File: src/rtl/router_pkg.sv
// Shared types and header helpers for the router packet source.
// The header byte packs the payload length above the destination port.
package router_pkg;

   typedef enum logic [1:0] {
      IDLE    = 2'd0,
      HEADER  = 2'd1,
      PAYLOAD = 2'd2,
      PARITY  = 2'd3
   } tx_state_t;

   localparam int MAX_LEN  = 63;
   localparam int LEN_MSB  = 7;
   localparam int LEN_LSB  = 2;
   localparam int ADDR_MSB = 1;
   localparam int ADDR_LSB = 0;
   localparam logic [1:0] ILLEGAL_ADDR = 2'd3;

   function automatic logic [7:0] make_header(input logic [5:0] len, input logic [1:0] addr);
      logic [7:0] hdr;
      hdr = 8'h00;
      hdr[LEN_MSB:LEN_LSB]   = len;
      hdr[ADDR_MSB:ADDR_LSB] = addr;
      return hdr;
   endfunction

   function automatic logic cmd_is_illegal(input logic [5:0] len, input logic [1:0] addr);
      return (len == 6'd0) || (addr == ILLEGAL_ADDR);
   endfunction

endpackage

File: src/rtl/router_tx_fifo.sv
// Synchronous show-ahead byte FIFO: rdata always presents the head entry.
// The RAM read is registered at the next read pointer, with a bypass for same-cycle writes.
module router_tx_fifo
   import router_pkg::*;
#(
   parameter int FIFO_DEPTH = 64,
   parameter int LVL_W      = $clog2(FIFO_DEPTH + 1)
) (
   input  logic             clock,
   input  logic             reset,
   input  logic             push,
   input  logic [7:0]       wdata,
   input  logic             pop,
   output logic [7:0]       rdata,
   output logic             full,
   output logic             empty,
   output logic [LVL_W-1:0] level
);

   localparam int PTR_W = $clog2(FIFO_DEPTH);

   logic [7:0]       mem [FIFO_DEPTH];
   logic [PTR_W-1:0] wr_ptr_reg;
   logic [PTR_W-1:0] rd_ptr_reg;
   logic [PTR_W-1:0] rd_ptr_next;
   logic [LVL_W-1:0] level_reg;
   logic [7:0]       rdata_reg;
   logic             push_ok;
   logic             pop_ok;

   function automatic logic [PTR_W-1:0] ptr_inc(input logic [PTR_W-1:0] p);
      return (p == PTR_W'(FIFO_DEPTH - 1)) ? '0 : p + 1'b1;
   endfunction

   assign full    = (level_reg == LVL_W'(FIFO_DEPTH));
   assign empty   = (level_reg == '0);
   // A full buffer refuses pushes even while popping, so pl_ready reopens a cycle later.
   assign push_ok = push & ~full;
   assign pop_ok  = pop & ~empty;
   assign rd_ptr_next = pop_ok ? ptr_inc(rd_ptr_reg) : rd_ptr_reg;

   always_ff @(posedge clock) begin
      if (push_ok) begin
         mem[wr_ptr_reg] <= wdata;
      end
   end

   always_ff @(posedge clock) begin
      if (reset) begin
         wr_ptr_reg <= '0;
         rd_ptr_reg <= '0;
         level_reg  <= '0;
         rdata_reg  <= 8'h00;
      end else begin
         if (push_ok) begin
            wr_ptr_reg <= ptr_inc(wr_ptr_reg);
         end
         rd_ptr_reg <= rd_ptr_next;
         level_reg  <= level_reg + LVL_W'(push_ok) - LVL_W'(pop_ok);
         // The entry being written lands where the head will be next, so forward it.
         if (push_ok && (wr_ptr_reg == rd_ptr_next)) begin
            rdata_reg <= wdata;
         end else begin
            rdata_reg <= mem[rd_ptr_next];
         end
      end
   end

   assign rdata = rdata_reg;
   assign level = level_reg;

endmodule

File: src/rtl/router_pkt_tx.sv
// Packet source for the router input port: header, buffered payload, even-XOR parity byte.
// Honors the router busy stall by holding data_out/pkt_valid and suspending pops.
module router_pkt_tx
   import router_pkg::*;
#(
   parameter int FIFO_DEPTH = 64,
   parameter int LVL_W      = $clog2(FIFO_DEPTH + 1)
) (
   input  logic       clock,
   input  logic       reset,
   input  logic [7:0] pl_data,
   input  logic       pl_valid,
   output logic       pl_ready,
   input  logic [1:0] cmd_addr,
   input  logic [5:0] cmd_len,
   input  logic       cmd_valid,
   output logic       cmd_ready,
   input  logic       inject_err,
   input  logic       busy,
   output logic [7:0] data_out,
   output logic       pkt_valid,
   output logic       pkt_done,
   output logic       cmd_err
);

   localparam int REM_W = $clog2(MAX_LEN + 1);

   tx_state_t        state_reg, state_next;
   logic [REM_W-1:0] rem_reg, rem_next;
   logic [7:0]       par_reg, par_next;
   logic [7:0]       data_out_reg, data_out_next;
   logic             pkt_valid_reg, pkt_valid_next;
   logic             pkt_done_reg, pkt_done_next;
   logic             cmd_err_reg, cmd_err_next;
   logic             inj_reg, inj_next;
   logic             fifo_pop;
   logic             fifo_push;
   logic             fifo_full;
   logic             fifo_empty;
   logic [7:0]       fifo_rdata;
   logic [LVL_W-1:0] fifo_level;
   logic             cmd_illegal;
   logic [7:0]       cmd_header;

   router_tx_fifo #(
      .FIFO_DEPTH (FIFO_DEPTH),
      .LVL_W      (LVL_W)
   ) u_fifo (
      .clock (clock),
      .reset (reset),
      .push  (fifo_push),
      .wdata (pl_data),
      .pop   (fifo_pop),
      .rdata (fifo_rdata),
      .full  (fifo_full),
      .empty (fifo_empty),
      .level (fifo_level)
   );

   assign pl_ready    = ~fifo_full;
   assign fifo_push   = pl_valid & pl_ready;
   assign cmd_illegal = cmd_is_illegal(cmd_len, cmd_addr);
   assign cmd_header  = make_header(cmd_len, cmd_addr);
   // Legal commands wait until the whole payload is already buffered, so no mid-packet underflow.
   assign cmd_ready   = ~reset & (state_reg == IDLE) &
                        (cmd_illegal | (fifo_level >= LVL_W'(cmd_len)));

   always_comb begin
      state_next     = state_reg;
      rem_next       = rem_reg;
      par_next       = par_reg;
      data_out_next  = data_out_reg;
      pkt_valid_next = pkt_valid_reg;
      pkt_done_next  = 1'b0;
      cmd_err_next   = 1'b0;
      inj_next       = inj_reg;
      fifo_pop       = 1'b0;
      case (state_reg)
         IDLE: begin
            if (cmd_valid && cmd_ready) begin
               if (cmd_illegal) begin
                  cmd_err_next = 1'b1;
               end else begin
                  data_out_next  = cmd_header;
                  pkt_valid_next = 1'b1;
                  par_next       = cmd_header;
                  rem_next       = cmd_len;
                  inj_next       = inject_err;
                  state_next     = HEADER;
               end
            end
         end
         HEADER, PAYLOAD: begin
            if (!busy) begin
               if ((state_reg == HEADER) || (rem_reg != '0)) begin
                  fifo_pop      = 1'b1;
                  data_out_next = fifo_rdata;
                  par_next      = par_reg ^ fifo_rdata;
                  rem_next      = rem_reg - 1'b1;
                  state_next    = PAYLOAD;
               end else begin
                  data_out_next  = par_reg ^ {7'b0, inj_reg};
                  pkt_valid_next = 1'b0;
                  state_next     = PARITY;
               end
            end
         end
         PARITY: begin
            if (!busy) begin
               data_out_next = 8'h00;
               pkt_done_next = 1'b1;
               state_next    = IDLE;
            end
         end
         default: state_next = IDLE;
      endcase
   end

   always_ff @(posedge clock) begin
      if (reset) begin
         state_reg     <= IDLE;
         rem_reg       <= '0;
         par_reg       <= 8'h00;
         data_out_reg  <= 8'h00;
         pkt_valid_reg <= 1'b0;
         pkt_done_reg  <= 1'b0;
         cmd_err_reg   <= 1'b0;
         inj_reg       <= 1'b0;
      end else begin
         state_reg     <= state_next;
         rem_reg       <= rem_next;
         par_reg       <= par_next;
         data_out_reg  <= data_out_next;
         pkt_valid_reg <= pkt_valid_next;
         pkt_done_reg  <= pkt_done_next;
         cmd_err_reg   <= cmd_err_next;
         inj_reg       <= inj_next;
      end
   end

   assign data_out  = data_out_reg;
   assign pkt_valid = pkt_valid_reg;
   assign pkt_done  = pkt_done_reg;
   assign cmd_err   = cmd_err_reg;

endmodule

File: config.mk
export PLATFORM = ihp-sg13g2
export DESIGN_NAME = router_pkt_tx
export DESIGN_NICKNAME = d
export VERILOG_FILES = /design/src/rtl/router_pkg.sv /design/src/rtl/router_tx_fifo.sv /design/src/rtl/router_pkt_tx.sv
export SDC_FILE = /design/constraint.sdc
export NUM_CORES = 1
export LEC_CHECK = 0
export BUFFER_PORTS_ARGS = -buffer_cell sg13g2_buf_2
export CAP_MARGIN = 5
export CORE_UTILIZATION = 40
export CTS_CLUSTER_SIZE = 8
export DETAILED_ROUTE_END_ITERATION = 7
export GPL_TIMING_DRIVEN = 0
export PLACE_DENSITY_LB_ADDON = 0.08
export SLEW_MARGIN = 0
export SYNTH_ARGS = -nofsm -noshare
export SYNTH_HDL_FRONTEND = slang
export SYNTH_SLANG_ARGS = --single-unit
File: constraint.sdc
create_clock -name clock -period 2.05 [get_ports clock]
set_clock_uncertainty 0.2 [all_clocks]
set_input_delay 0 -clock clock [delete_from_list [all_inputs] [get_ports clock]]
set_output_delay 0 -clock clock [all_outputs]
set_load 0.01 [all_outputs]
# Word-level counts from Yosys, hierarchy flattened

Memories as Yosys holds them, arrays and structs flattened. A register that Yosys moved wholly into a read port is not among the register bits.
Cells that the tools add are included.

Register bits after elaboration: 47
Latch bits: 0
Bits in writable memories: 512
ROM bits: 0
Input bits: 22
Output and inout port bits: 13
Logic and storage cells: 96
Memories: 1

Add/subtract/negate cells: 5
$mul: 0
Div/mod/pow operators: 0
Magnitude comparators: 1
Eq/ne operators: 13
Shifts and indexed selects: 0
Mux-type cells: 35
Bitwise gates (word level): 15
Reduce and logical (&&, ||, !) cells: 15

Memory list:

| memory     | words | width | read ports | clocked after memory_dff | wr ports | line                 | source |
|---|---|---|---|---|---|---|---|
| u_fifo.mem | 64    | 8     | 1          | 1                        | 1        | router_tx_fifo.sv:22 | `logic [7:0] mem [FIFO_DEPTH];` |

Operators with widths:

| kind                                                               | number |
|---|---|
| 8-bit two-way mux                                                  | 7 |
| 6-bit two-way mux                                                  | 7 |
| 8-bit case mux with 3 select lines                                 | 1 |
| 8-bit case mux with 2 select lines                                 | 1 |
| 6-bit by 1-bit adder with 6-bit output, second input constant      | 2 |
| 6-bit == test, second input constant                               | 2 |
| 1-bit two-way mux                                                  | 12 |
| 6-bit case mux with 2 select lines                                 | 1 |
| 2-bit inequality test, second input constant                       | 5 |
| 5-bit AND reduction                                                | 2 |
| 2-bit two-way mux                                                  | 4 |
| 8-bit by 1-bit XOR with 8-bit output                               | 1 |
| 8-bit XOR                                                          | 1 |
| 7-bit by 1-bit adder with 7-bit output                             | 1 |
| 7-bit == test, second input constant                               | 1 |
| 7-bit by 6-bit >= comparator with 1-bit output                     | 1 |
| 7-bit zero test                                                    | 1 |
| 1-bit NOT                                                          | 7 |
| 7-bit by 1-bit subtractor with 7-bit output                        | 1 |
| 2-bit == test, second input constant                               | 3 |
| 6-bit zero test                                                    | 1 |
| 2-bit case mux with 3 select lines                                 | 1 |
| 6-bit nonzero test                                                 | 1 |
| 6-bit by 1-bit subtractor with 6-bit output, second input constant | 1 |
| other kinds (13)                                                   | 19 |

# Depth between registers and ports, before layout

Gate-level depths: netlist of the first run.

Depth in word-level cells: 7
Mapped depth: 16
Gate-level depth less buffers: 10

# Cells and area by module

Synthesis of the first run repeated with hierarchy kept, for this count alone.

Cell total of the unflattened synthesis: 2512
Area total of the unflattened synthesis: 52715.0 µm²

By module, submodules not included:

| module         | times used | cells an instance | area an instance (µm²) | sequential area each (µm²) |
|---|---|---|---|---|
| router_tx_fifo | 1          | 2253              | 49120.8                | 26405.0 |
| router_pkt_tx  | 1          | 259               | 3594.2                 | 1371.7 |

# Worst setup path before layout of the first run

OpenSTA, ideal clock, no wires.

Path kind: register to register
From: reg state_reg[0]
To: reg u_fifo.rdata_reg[0], in the netlist u_fifo.rdata[0], read port of u_fifo.mem
Setup time: 0.124 ns
Arrival time: 1.851 ns
Data required time: 1.726 ns
Slack: -0.125 ns
Cell stages (with the launch flop): 16
Path buffers: 6
Period minus slack after synthesis: 2.175 ns
Path through: dfrbpq_1 > buf_16 > xnor2_1 > buf_4 > or2_1 > nor4_2 > buf_8 > xnor2_1 > buf_8 > buf_16 > buf_8 > mux2_1 > a221oi_1 > a221oi_1 > nor4_2 > a21oi_1

Cells in the longest elaborated chain, start to end: 7
Elaborated cells on any way between the ends: 9
Those cells by class: 2 x eq/ne; 4 x mux; 1 x bitwise; 2 x reduce/logical

RTL lines:

| what                                     | line                                     | source |
|---|---|---|
| start, declared                          | router_pkt_tx.sv:28                      | `tx_state_t state_reg, state_next;` |
| start signal, assigned                   | router_pkt_tx.sv:130                     | `state_reg <= state_next;` |
| 2-bit by 1-bit == test with 1-bit output | router_pkt_tx.sv:78, router_pkt_tx.sv:95 |  |
| 1-bit logical OR                         | router_pkt_tx.sv:95                      | `if ((state_reg == HEADER) \|\| (rem_reg != '0)) begin` |
| 1-bit two-way mux                        | router_pkt_tx.sv:95                      |  |
| 1-bit two-way mux                        | router_pkt_tx.sv:94                      | `if (!busy) begin` |
| 1-bit two-way mux (*)                    | router_pkt_tx.sv:78                      | `case (state_reg)` |
| 1-bit AND (*)                            | router_tx_fifo.sv:39                     | `assign pop_ok = pop & ~empty;` |
| 6-bit two-way mux (*)                    | router_tx_fifo.sv:40                     | `assign rd_ptr_next = pop_ok ? ptr_inc(rd_ptr_reg) : rd_ptr_reg;` |
| end, declared                            | router_tx_fifo.sv:27                     | `logic [7:0] rdata_reg;` |

Every way passes the cells marked *; elsewhere a longest branch is shown, timed or not.
A chain may end at the register's enable or synchronous reset.

# Worst setup path in the final report of the first run

From: reg rem_reg[4]
To: reg u_fifo.rdata_reg[5], in the netlist u_fifo.rdata[5], read port of u_fifo.mem

Cells in the longest elaborated chain, start to end: 7

RTL lines:

| what                   | line                 | source |
|---|---|---|
| start, declared        | router_pkt_tx.sv:29  | `logic [REM_W-1:0] rem_reg, rem_next;` |
| start signal, assigned | router_pkt_tx.sv:131 | `rem_reg <= rem_next;` |
| 6-bit nonzero test     | router_pkt_tx.sv:95  |  |
| 1-bit logical OR       | router_pkt_tx.sv:95  |  |
| 1-bit two-way mux      | router_pkt_tx.sv:95  |  |
| 1-bit two-way mux      | router_pkt_tx.sv:94  |  |
| 1-bit two-way mux      | router_pkt_tx.sv:78  |  |
| 1-bit AND              | router_tx_fifo.sv:39 |  |
| 6-bit two-way mux      | router_tx_fifo.sv:40 |  |

No other way between the ends.

==> impl_results.md, run 1 <==
- Status: finished with violations
- Failing checks: fanout limit, setup timing
- H-tree depth: 4
- Num CTS Buffers: 88
- Post-DP HPWL: 134000 µm
- Worst-Margin Slew: 0.630 ns
- Minimum clock period: 3.03 ns
- Sequential power share: 56.4%
- Unique masters post-synth: 38
- Total grt overflow: 0
- Initial core utilization: 40.4%
- Crit-path cells: nor4_2 -> buf_2 -> and3_2 -> nor4_2 -> buf_8 -> buf_16 -> xnor2_1 -> buf_8 -> buf_16 -> buf_2 -> buf_16 -> buf_16 -> mux2_1 -> o21ai_1 -> a221oi_1 -> nor4_2 -> a21oi_2
- Yosys top cell area share: 51.9%
- Synthesis-stage register bit count: 567
- Avg Cell Area, Syn: 20.7 µm²
- CTS sink count: 567
- First-pass GRT wire length: 231000 µm
- Max reg flops: 512
- Initial antenna violation count: 0
- Buf+Inv Stages, Crit Path: 8
- N_diodes: 0
- Hold Violations, Final: 0
- WL/cell: 48.7 µm
- Setup crit start kind: flop
- Top cells by area, synth: dfrbpq_1 (52%), mux2_1 (23%), buf_1 (2.7%)
- FMAX: 330 MHz
- Worst Setup Slack, final: -0.982 ns
- Buffers on Ports: 25
- Cells after Synth: 2585
- Hold_sp: cmd_addr[1]
- 1st-pass router iterations: 7
- Fin util: 50.5%
- CP Data Required Time: 2.05 ns
- DRC: 0
- GP Congestion: 0.522
- Final period utilization: 148%
- Cell Rows: 96
- Routed Wire Length: 173000 µm
- Reg2Reg Launch Point: rem_reg[4]
- Share of layout cells above drive strength 1: 13.3%
- Peak VDD IR: 7050 µV
- Leakage power: 4570 nW
- Worst-Skew Late Latency: 0.35 ns
- Reg with most FFs: u_fifo.mem
- Crit path max fanout: 8
- Top delay family on crit path: buffers and inverters
- Reg clk slew, reported paths: 0.03 ns
- Critical Path Sink Type: flop
- Slew margin rel.: 74.9%
- Syn-to-layout area delta: 25.1%
- CTS tree: done
- Pre-CTS setup slack: -2.39 ns
- Die W: 401 µm
- Max Root-Sink Buffers: 3
- Cell Int Power: 23.0 mW
- Switching power: 4.69 mW
- Final setup violation count: 14
- Combinational power share: 5.9%
- Vias in the first global route: 23225
- Yosys Warn Count: 1
- RSZ-0062 raised after global routing: true
- Critical-path top delay cell: a221oi_1
- Via-per-instance ratio: 6.67
- Fin nets: 3577
- Worst path max stage delay: 0.29 ns
- Critical path class: flop to flop
- Max Cap Violations: 0
- Filler instances: 7245
- Slew Limit Fails: 0
- Worst hold path class: primary input to flop
- Synthesized area: 0.0535 mm²
- Pwr dens: 414 mW/mm²
- Switching fraction of total power: 16.9%
- Seq/Total Area, Yosys: 51.9%
- Worst EP arrival: 3.03 ns
- Number of max-fanout violations in the final report: 1
- Core footprint: 0.133 mm²
- Vias after detailed routing: 23766
- Well Taps: 0
- Crit path from: rem_reg[4]
- Die Ht: 401 µm
- Full die area: 0.161 mm²
- Clock share of power: 37.7%
- Clk root buf: buf_16
- Tot GR Track Use: 13.8%
- CP most frequent cell: buf_16
- Largest area contributor in the netlist: dfrbpq_1
- Largest net degree at the start of global routing: 17
- DRT antenna net count: 0
- Boundary Pins: 35
- Iter 0 DRT Violations: 1990
==> per-stage QoR <==
stage          power (mW)  instance area (µm²)  hold slack, ns  instances  TNS (ns)
6_report             27.7                66900          0.0934       3563     -7.94
4_1_cts              27.6                66100          0.0179       3529     -8.53
3_3_place_gp         17.1                57900         -0.0414       3176    -84.71
5_1_grt              28.3                66900          0.0502       3563     -9.91
3_5_place_dp         17.2                59200         -0.0308       3355   -150.56
2_1_floorplan        16.6                57700          -0.118       3151    -0.281
==> final timing paths <==
path / to / slack (ns) / cells after the start
worst min register to register: u_fifo.mem[62][0] / 0.11 / 1
worst max-delay path: u_fifo.rdata[5] / -0.98 / 17
worst min-delay path: data_out[1] / 0.09 / 4
worst max register to register: u_fifo.rdata[5] / -0.98 / 17
==> cells by family (layout without fill, tap and decap cells) <==
kind of cell	Yosys count	count (layout)	share of synthesized area [%]
compound gates	343	343	6.76
xor+xnor	30	30	0.814
buf+inv	334	746	5.91
flops	567	567	51.9
mux	714	714	25.0
other cells	1	567	0.0136
simple gates	596	596	9.58
==> tightest hold or removal path, stage by stage <==
cell	delay, ns
dlygate4sd3_1	0.34
buf_2	0.10
a221oi_1	0.08
nor2_1	0.05
==> routing by layer <==
metal	wire length, µm	track usage (%)	vias to the layer above
Metal5	1370	0.204	-
Metal2	78500	30.7	11318
Metal4	14600	2.12	109
Metal1	-	-	11045
Metal3	79100	23.0	1294
==> cells in the final DEF (no fill, tap or decap), types with 7 or more instances in the layout <==
| cell type | instances |
|---|---|
| dlygate4sd3_1 | 25 |
| buf_8 | 56 |
| a221oi_1 | 76 |
| inv_1 | 28 |
| nor2_1 | 139 |
| nand3_1 | 89 |
| nor4_2 | 8 |
| a22oi_1 | 38 |
| nand2b_1 | 51 |
| or2_1 | 10 |
| mux4_1 | 22 |
| xnor2_1 | 21 |
| and2_1 | 25 |
| nand2_1 | 148 |
| a21oi_2 | 13 |
| o21ai_1 | 130 |
| nand2_2 | 8 |
| nand2b_2 | 7 |
| dfrbpq_1 | 557 |
| buf_1 | 284 |
| a21oi_1 | 80 |
| buf_16 | 131 |
| nand3b_1 | 8 |
| xor2_1 | 9 |
| dfrbpq_2 | 10 |
| mux2_1 | 691 |
| nor2b_1 | 18 |
| nand4_1 | 28 |
| nor3_1 | 19 |
| nor2_2 | 11 |
| buf_4 | 72 |
| nor4_1 | 14 |
| tiehi | 567 |
| buf_2 | 150 |
==> synthesized netlist by cell type (all sizes together) <==
cell type / n
inv: 27
or4: 1
a21o: 6
nand3b: 8
a21oi: 93
nand3: 89
and4: 4
a22oi: 38
nand4: 28
nand2b: 58
nand2: 156
nor2b: 19
mux4: 22
and2: 26
mux2: 692
xor2: 9
nor4: 22
tiehi: 1
a221oi: 76
xnor2: 21
nor2: 150
and3: 3
buf: 307
nor3: 21
o21ai: 130
or2: 10
dfrbpq: 567
or3: 1
==> power groups by stage <==
stage | registers [mW] | logic (mW) | clock network, mW
3_3_place_gp | 15.7 | 1.37 | 0
3_5_place_dp | 15.7 | 1.45 | 0
4_1_cts | 15.6 | 1.55 | 10.5
2_1_floorplan | 15.7 | 0.954 | 0
6_report | 15.6 | 1.63 | 10.5
5_1_grt | 15.6 | 1.75 | 10.9
==> final cells by class <==
class / count / area (µm²) / share of cell area, %
Inverter: 27 / 147 / 0.220
Tie cell: 567 / 4120 / 6.15
Buffer: 282 / 3410 / 5.09
Multi-Input combinational cell: 1683 / 22700 / 34.0
Timing Repair Buffer: 339 / 4330 / 6.47
Clock inverter: 1 / 5.44 / 0.00813
Sequential cell: 567 / 27800 / 41.5
Clock buffer: 97 / 4400 / 6.57
==> what timing repair did <==
| action | CTS | global route |
|---|---|---|
| pin swaps | 60 | 52 |
| hold endpoints to repair | 90 | 0 |
| hold buffers | 25 | 0 |
| setup buffers | 68 | 50 |
| endpoints found under the setup margin | 548 | 443 |
| gates cloned | 0 | 0 |
| gates resized for setup | 310 | 117 |
(Power assumes the default switching activity.)
==> inputs of run 2 (changes only) <==
--- a/config.mk
+++ b/config.mk
@@ -7,7 +7,7 @@
 export LEC_CHECK = 0
 export BUFFER_PORTS_ARGS = -buffer_cell sg13g2_buf_2
 export CAP_MARGIN = 5
-export CORE_UTILIZATION = 40
+export CORE_UTILIZATION = 53
 export CTS_CLUSTER_SIZE = 8
 export DETAILED_ROUTE_END_ITERATION = 7
 export GPL_TIMING_DRIVEN = 0
==> impl_results.md, run 2 (same netlist as run 1, synthesis figures left out) <==
- H-tree depth: 4 (unchanged)
- Critical path class: flop to flop
- Final period utilization: 141% (-7.3 points)
- Hold depth: 4 (unchanged)
- Fin nets: 3566 (-0.31%)
- Initial core utilization: 53.8% (+13 points)
- Die W: 353 µm (-12%)
- Setup TNS: -6.38 ns (+1.56 ns)
- Critical Path Sink Type: flop
- Hold EP: data_out[1]
- Setup crit start kind: flop
- Slew Limit Fails: 0 (unchanged)
- Worst EP arrival: 2.88 ns (-0.15 ns)
- DP Cell Count: 3355 (unchanged)
- WL/cell: 45.8 µm (-5.9%)
- N_diodes: 0 (unchanged)
- RSZ-0062 raised after global routing: true
- Cell area after layout: 0.0668 mm² (-0.16%)
- Vias in the first global route: 23476 (+1.1%)
- Max Root-Sink Buffers: 3 (unchanged)
- Vias after detailed routing: 24362 (+2.5%)
- Final setup violation count: 12 (-2)
- Syn-to-layout area delta: 24.9%
- Boundary Pins: 35 (unchanged)
- Commonest non-fill, non-tap cell in the layout: mux2_1
- Max Cap Violations: 0 (unchanged)
- Well Taps: 0 (unchanged)
- Worst reg-to-reg path cell count: 18 (+1)
- Iter 0 DRT Violations: 2535 (+27%)
- Clk root buf: buf_16
- Worst-Margin Slew: 0.593 ns (-0.0368 ns)
- Placed standard-cell area: 0.0592 mm² (unchanged)
- Share of layout cells above drive strength 1: 13.2% (-0.043 points)
- Worst R2R End: u_fifo.rdata[5]
- Buffers on Ports: 25 (unchanged)
- Pwr dens: 414 mW/mm² (-0.11%)
- Worst hold slack: 0.0855 ns (-0.00794 ns)
- DRT antenna net count: 0 (unchanged)
- DRC: 0 (unchanged)
- CTS sink count: 567 (unchanged)
- Hold Violations, Final: 0 (unchanged)
- Reg clk slew, reported paths: 0.03 ns (about the same)
- Status: finished with violations
- Crit path max fanout: 8 (unchanged)
- Via-per-instance ratio: 6.86 (+2.8%)
- Number of max-fanout violations in the final report: 1 (unchanged)
- Worst hold path class: primary input to flop
- GP Congestion: 0.564 (+8.0%)
- Tot GR Track Use: 16.6% (+2.8 points)
- R2r setup slk: -0.83 ns (+0.15 ns)
- Slew margin rel.: 76.3% (+1.5 points)
- Total grt overflow: 0 (unchanged)
- FMAX: 347 MHz (+5.2%)
- Leakage power: 2550 nW (-44%)
- First-pass GRT wire length: 221000 µm (-4.4%)
- Worst Setup Slack, final: -0.833 ns (+0.150 ns)
- Reg2Reg Launch Point: rem_reg[2]
- Largest net degree at the start of global routing: 17 (unchanged)
- Hold_sp: cmd_addr[1]
- Fin util: 67.1% (+17 points)
- Fin cells: 3552 (-0.31%)
- CP Data Required Time: 2.05 ns (about the same)
- Minimum clock period: 2.88 ns (-0.150 ns)
- Worst-Skew Late Latency: 0.35 ns (about the same)
- CTS tree: done
- Failing checks: fanout limit, setup timing
- Filler instances: 4453 (-39%)
- Full die area: 0.124 mm² (-23%)
- Routed Wire Length: 163000 µm (-6.2%)
- Cell Rows: 83 (-14%)
- Reg with most FFs: u_fifo.mem
- Num CTS Buffers: 88 (unchanged)
- Peak VDD IR: 11500 µV (+63%)
- Most frequent cells in the layout: mux2_1 (691), tiehi (567), dfrbpq_1 (560)
- Initial antenna violation count: 1 (+1)
- Post-DP HPWL: 126000 µm (-6.0%)
- 1st-pass router iterations: 5 (-2)
- Die Ht: 353 µm (-12%)
- Max reg flops: 512 (unchanged)
- Core footprint: 0.0995 mm² (-25%)
## run 2: cell count changes in the layout (fill, tap and decap cells not counted), sizes merged
cell  before  now
buf      693  682
## run 2: worst max-delay path by stage
stage,endpoint,depth (start not counted),start
finish,u_fifo.rdata[5],18,rem_reg[2]
global placement,u_fifo.rdata[0],11,u_fifo.rd_ptr_reg[2]
detailed placement,u_fifo.rdata[0],18,state_reg[0]
CTS,u_fifo.rdata[0],17,state_reg[0]
global route,u_fifo.rdata[3],17,state_reg[0]
floorplan,u_fifo.rdata[0],15,state_reg[0]
## run 2: what timing repair did
item | 4_1_cts | 5_1_grt
hold buffers | 25 | 0
setup endpoints to repair | 550 | 483
resized for setup | 303 | 88
endpoints found under the hold margin | 77 | 0
pin swaps | 64 | 53
setup buffers | 57 | 39
## run 2: stage by stage
stage	worst slack, ns	power (mW)
finish	-0.833	27.6
global placement	-1.06	17.0
CTS	-0.852	27.5
global route	-0.892	28.1
detailed placement	-2.49	17.1
floorplan	-0.0670	16.6
## run 2: critical path: stages (launching register included)
cell,delay (ns)
dfrbpq_1,0.17
buf_4,0.08
nor4_2,0.15
nand3_1,0.12
buf_2,0.13
nand3_1,0.06
buf_2,0.10
buf_8,0.08
buf_4,0.13
buf_8,0.10
buf_8,0.11
buf_8,0.09
buf_4,0.14
o21ai_1,0.08
a22oi_1,0.21
o21ai_1,0.09
a221oi_1,0.44
nor4_2,0.13
a21oi_2,0.13
## run 2: where the power goes
part           internal [mW]  switching, mW
clock network           6.87           3.52
registers               15.5          0.141
logic                  0.675          0.953
## run 2: metal layers
metal   share of wire (%)  wire length (µm)  up-vias  global-route usage [%]
Metal5               0.87              1420        -                   0.324
Metal3                 44             72300     1610                    26.6
Metal4                 12             18900       76                    3.93
Metal2                 43             70200    11682                    36.8
Metal1                  -                 -    10994                       -
## run 2: final cells by class
type / count / area [µm²] / area share [%]
Timing Repair Buffer: 322 / 4220 / 6.31
Tie cell: 567 / 4120 / 6.16
Multi-Input combinational cell: 1683 / 22700 / 34.0
Clock buffer: 97 / 4400 / 6.58
Clock inverter: 1 / 5.44 / 0.00814
Inverter: 27 / 149 / 0.223
Buffer: 288 / 3430 / 5.13
Sequential cell: 567 / 27800 / 41.6
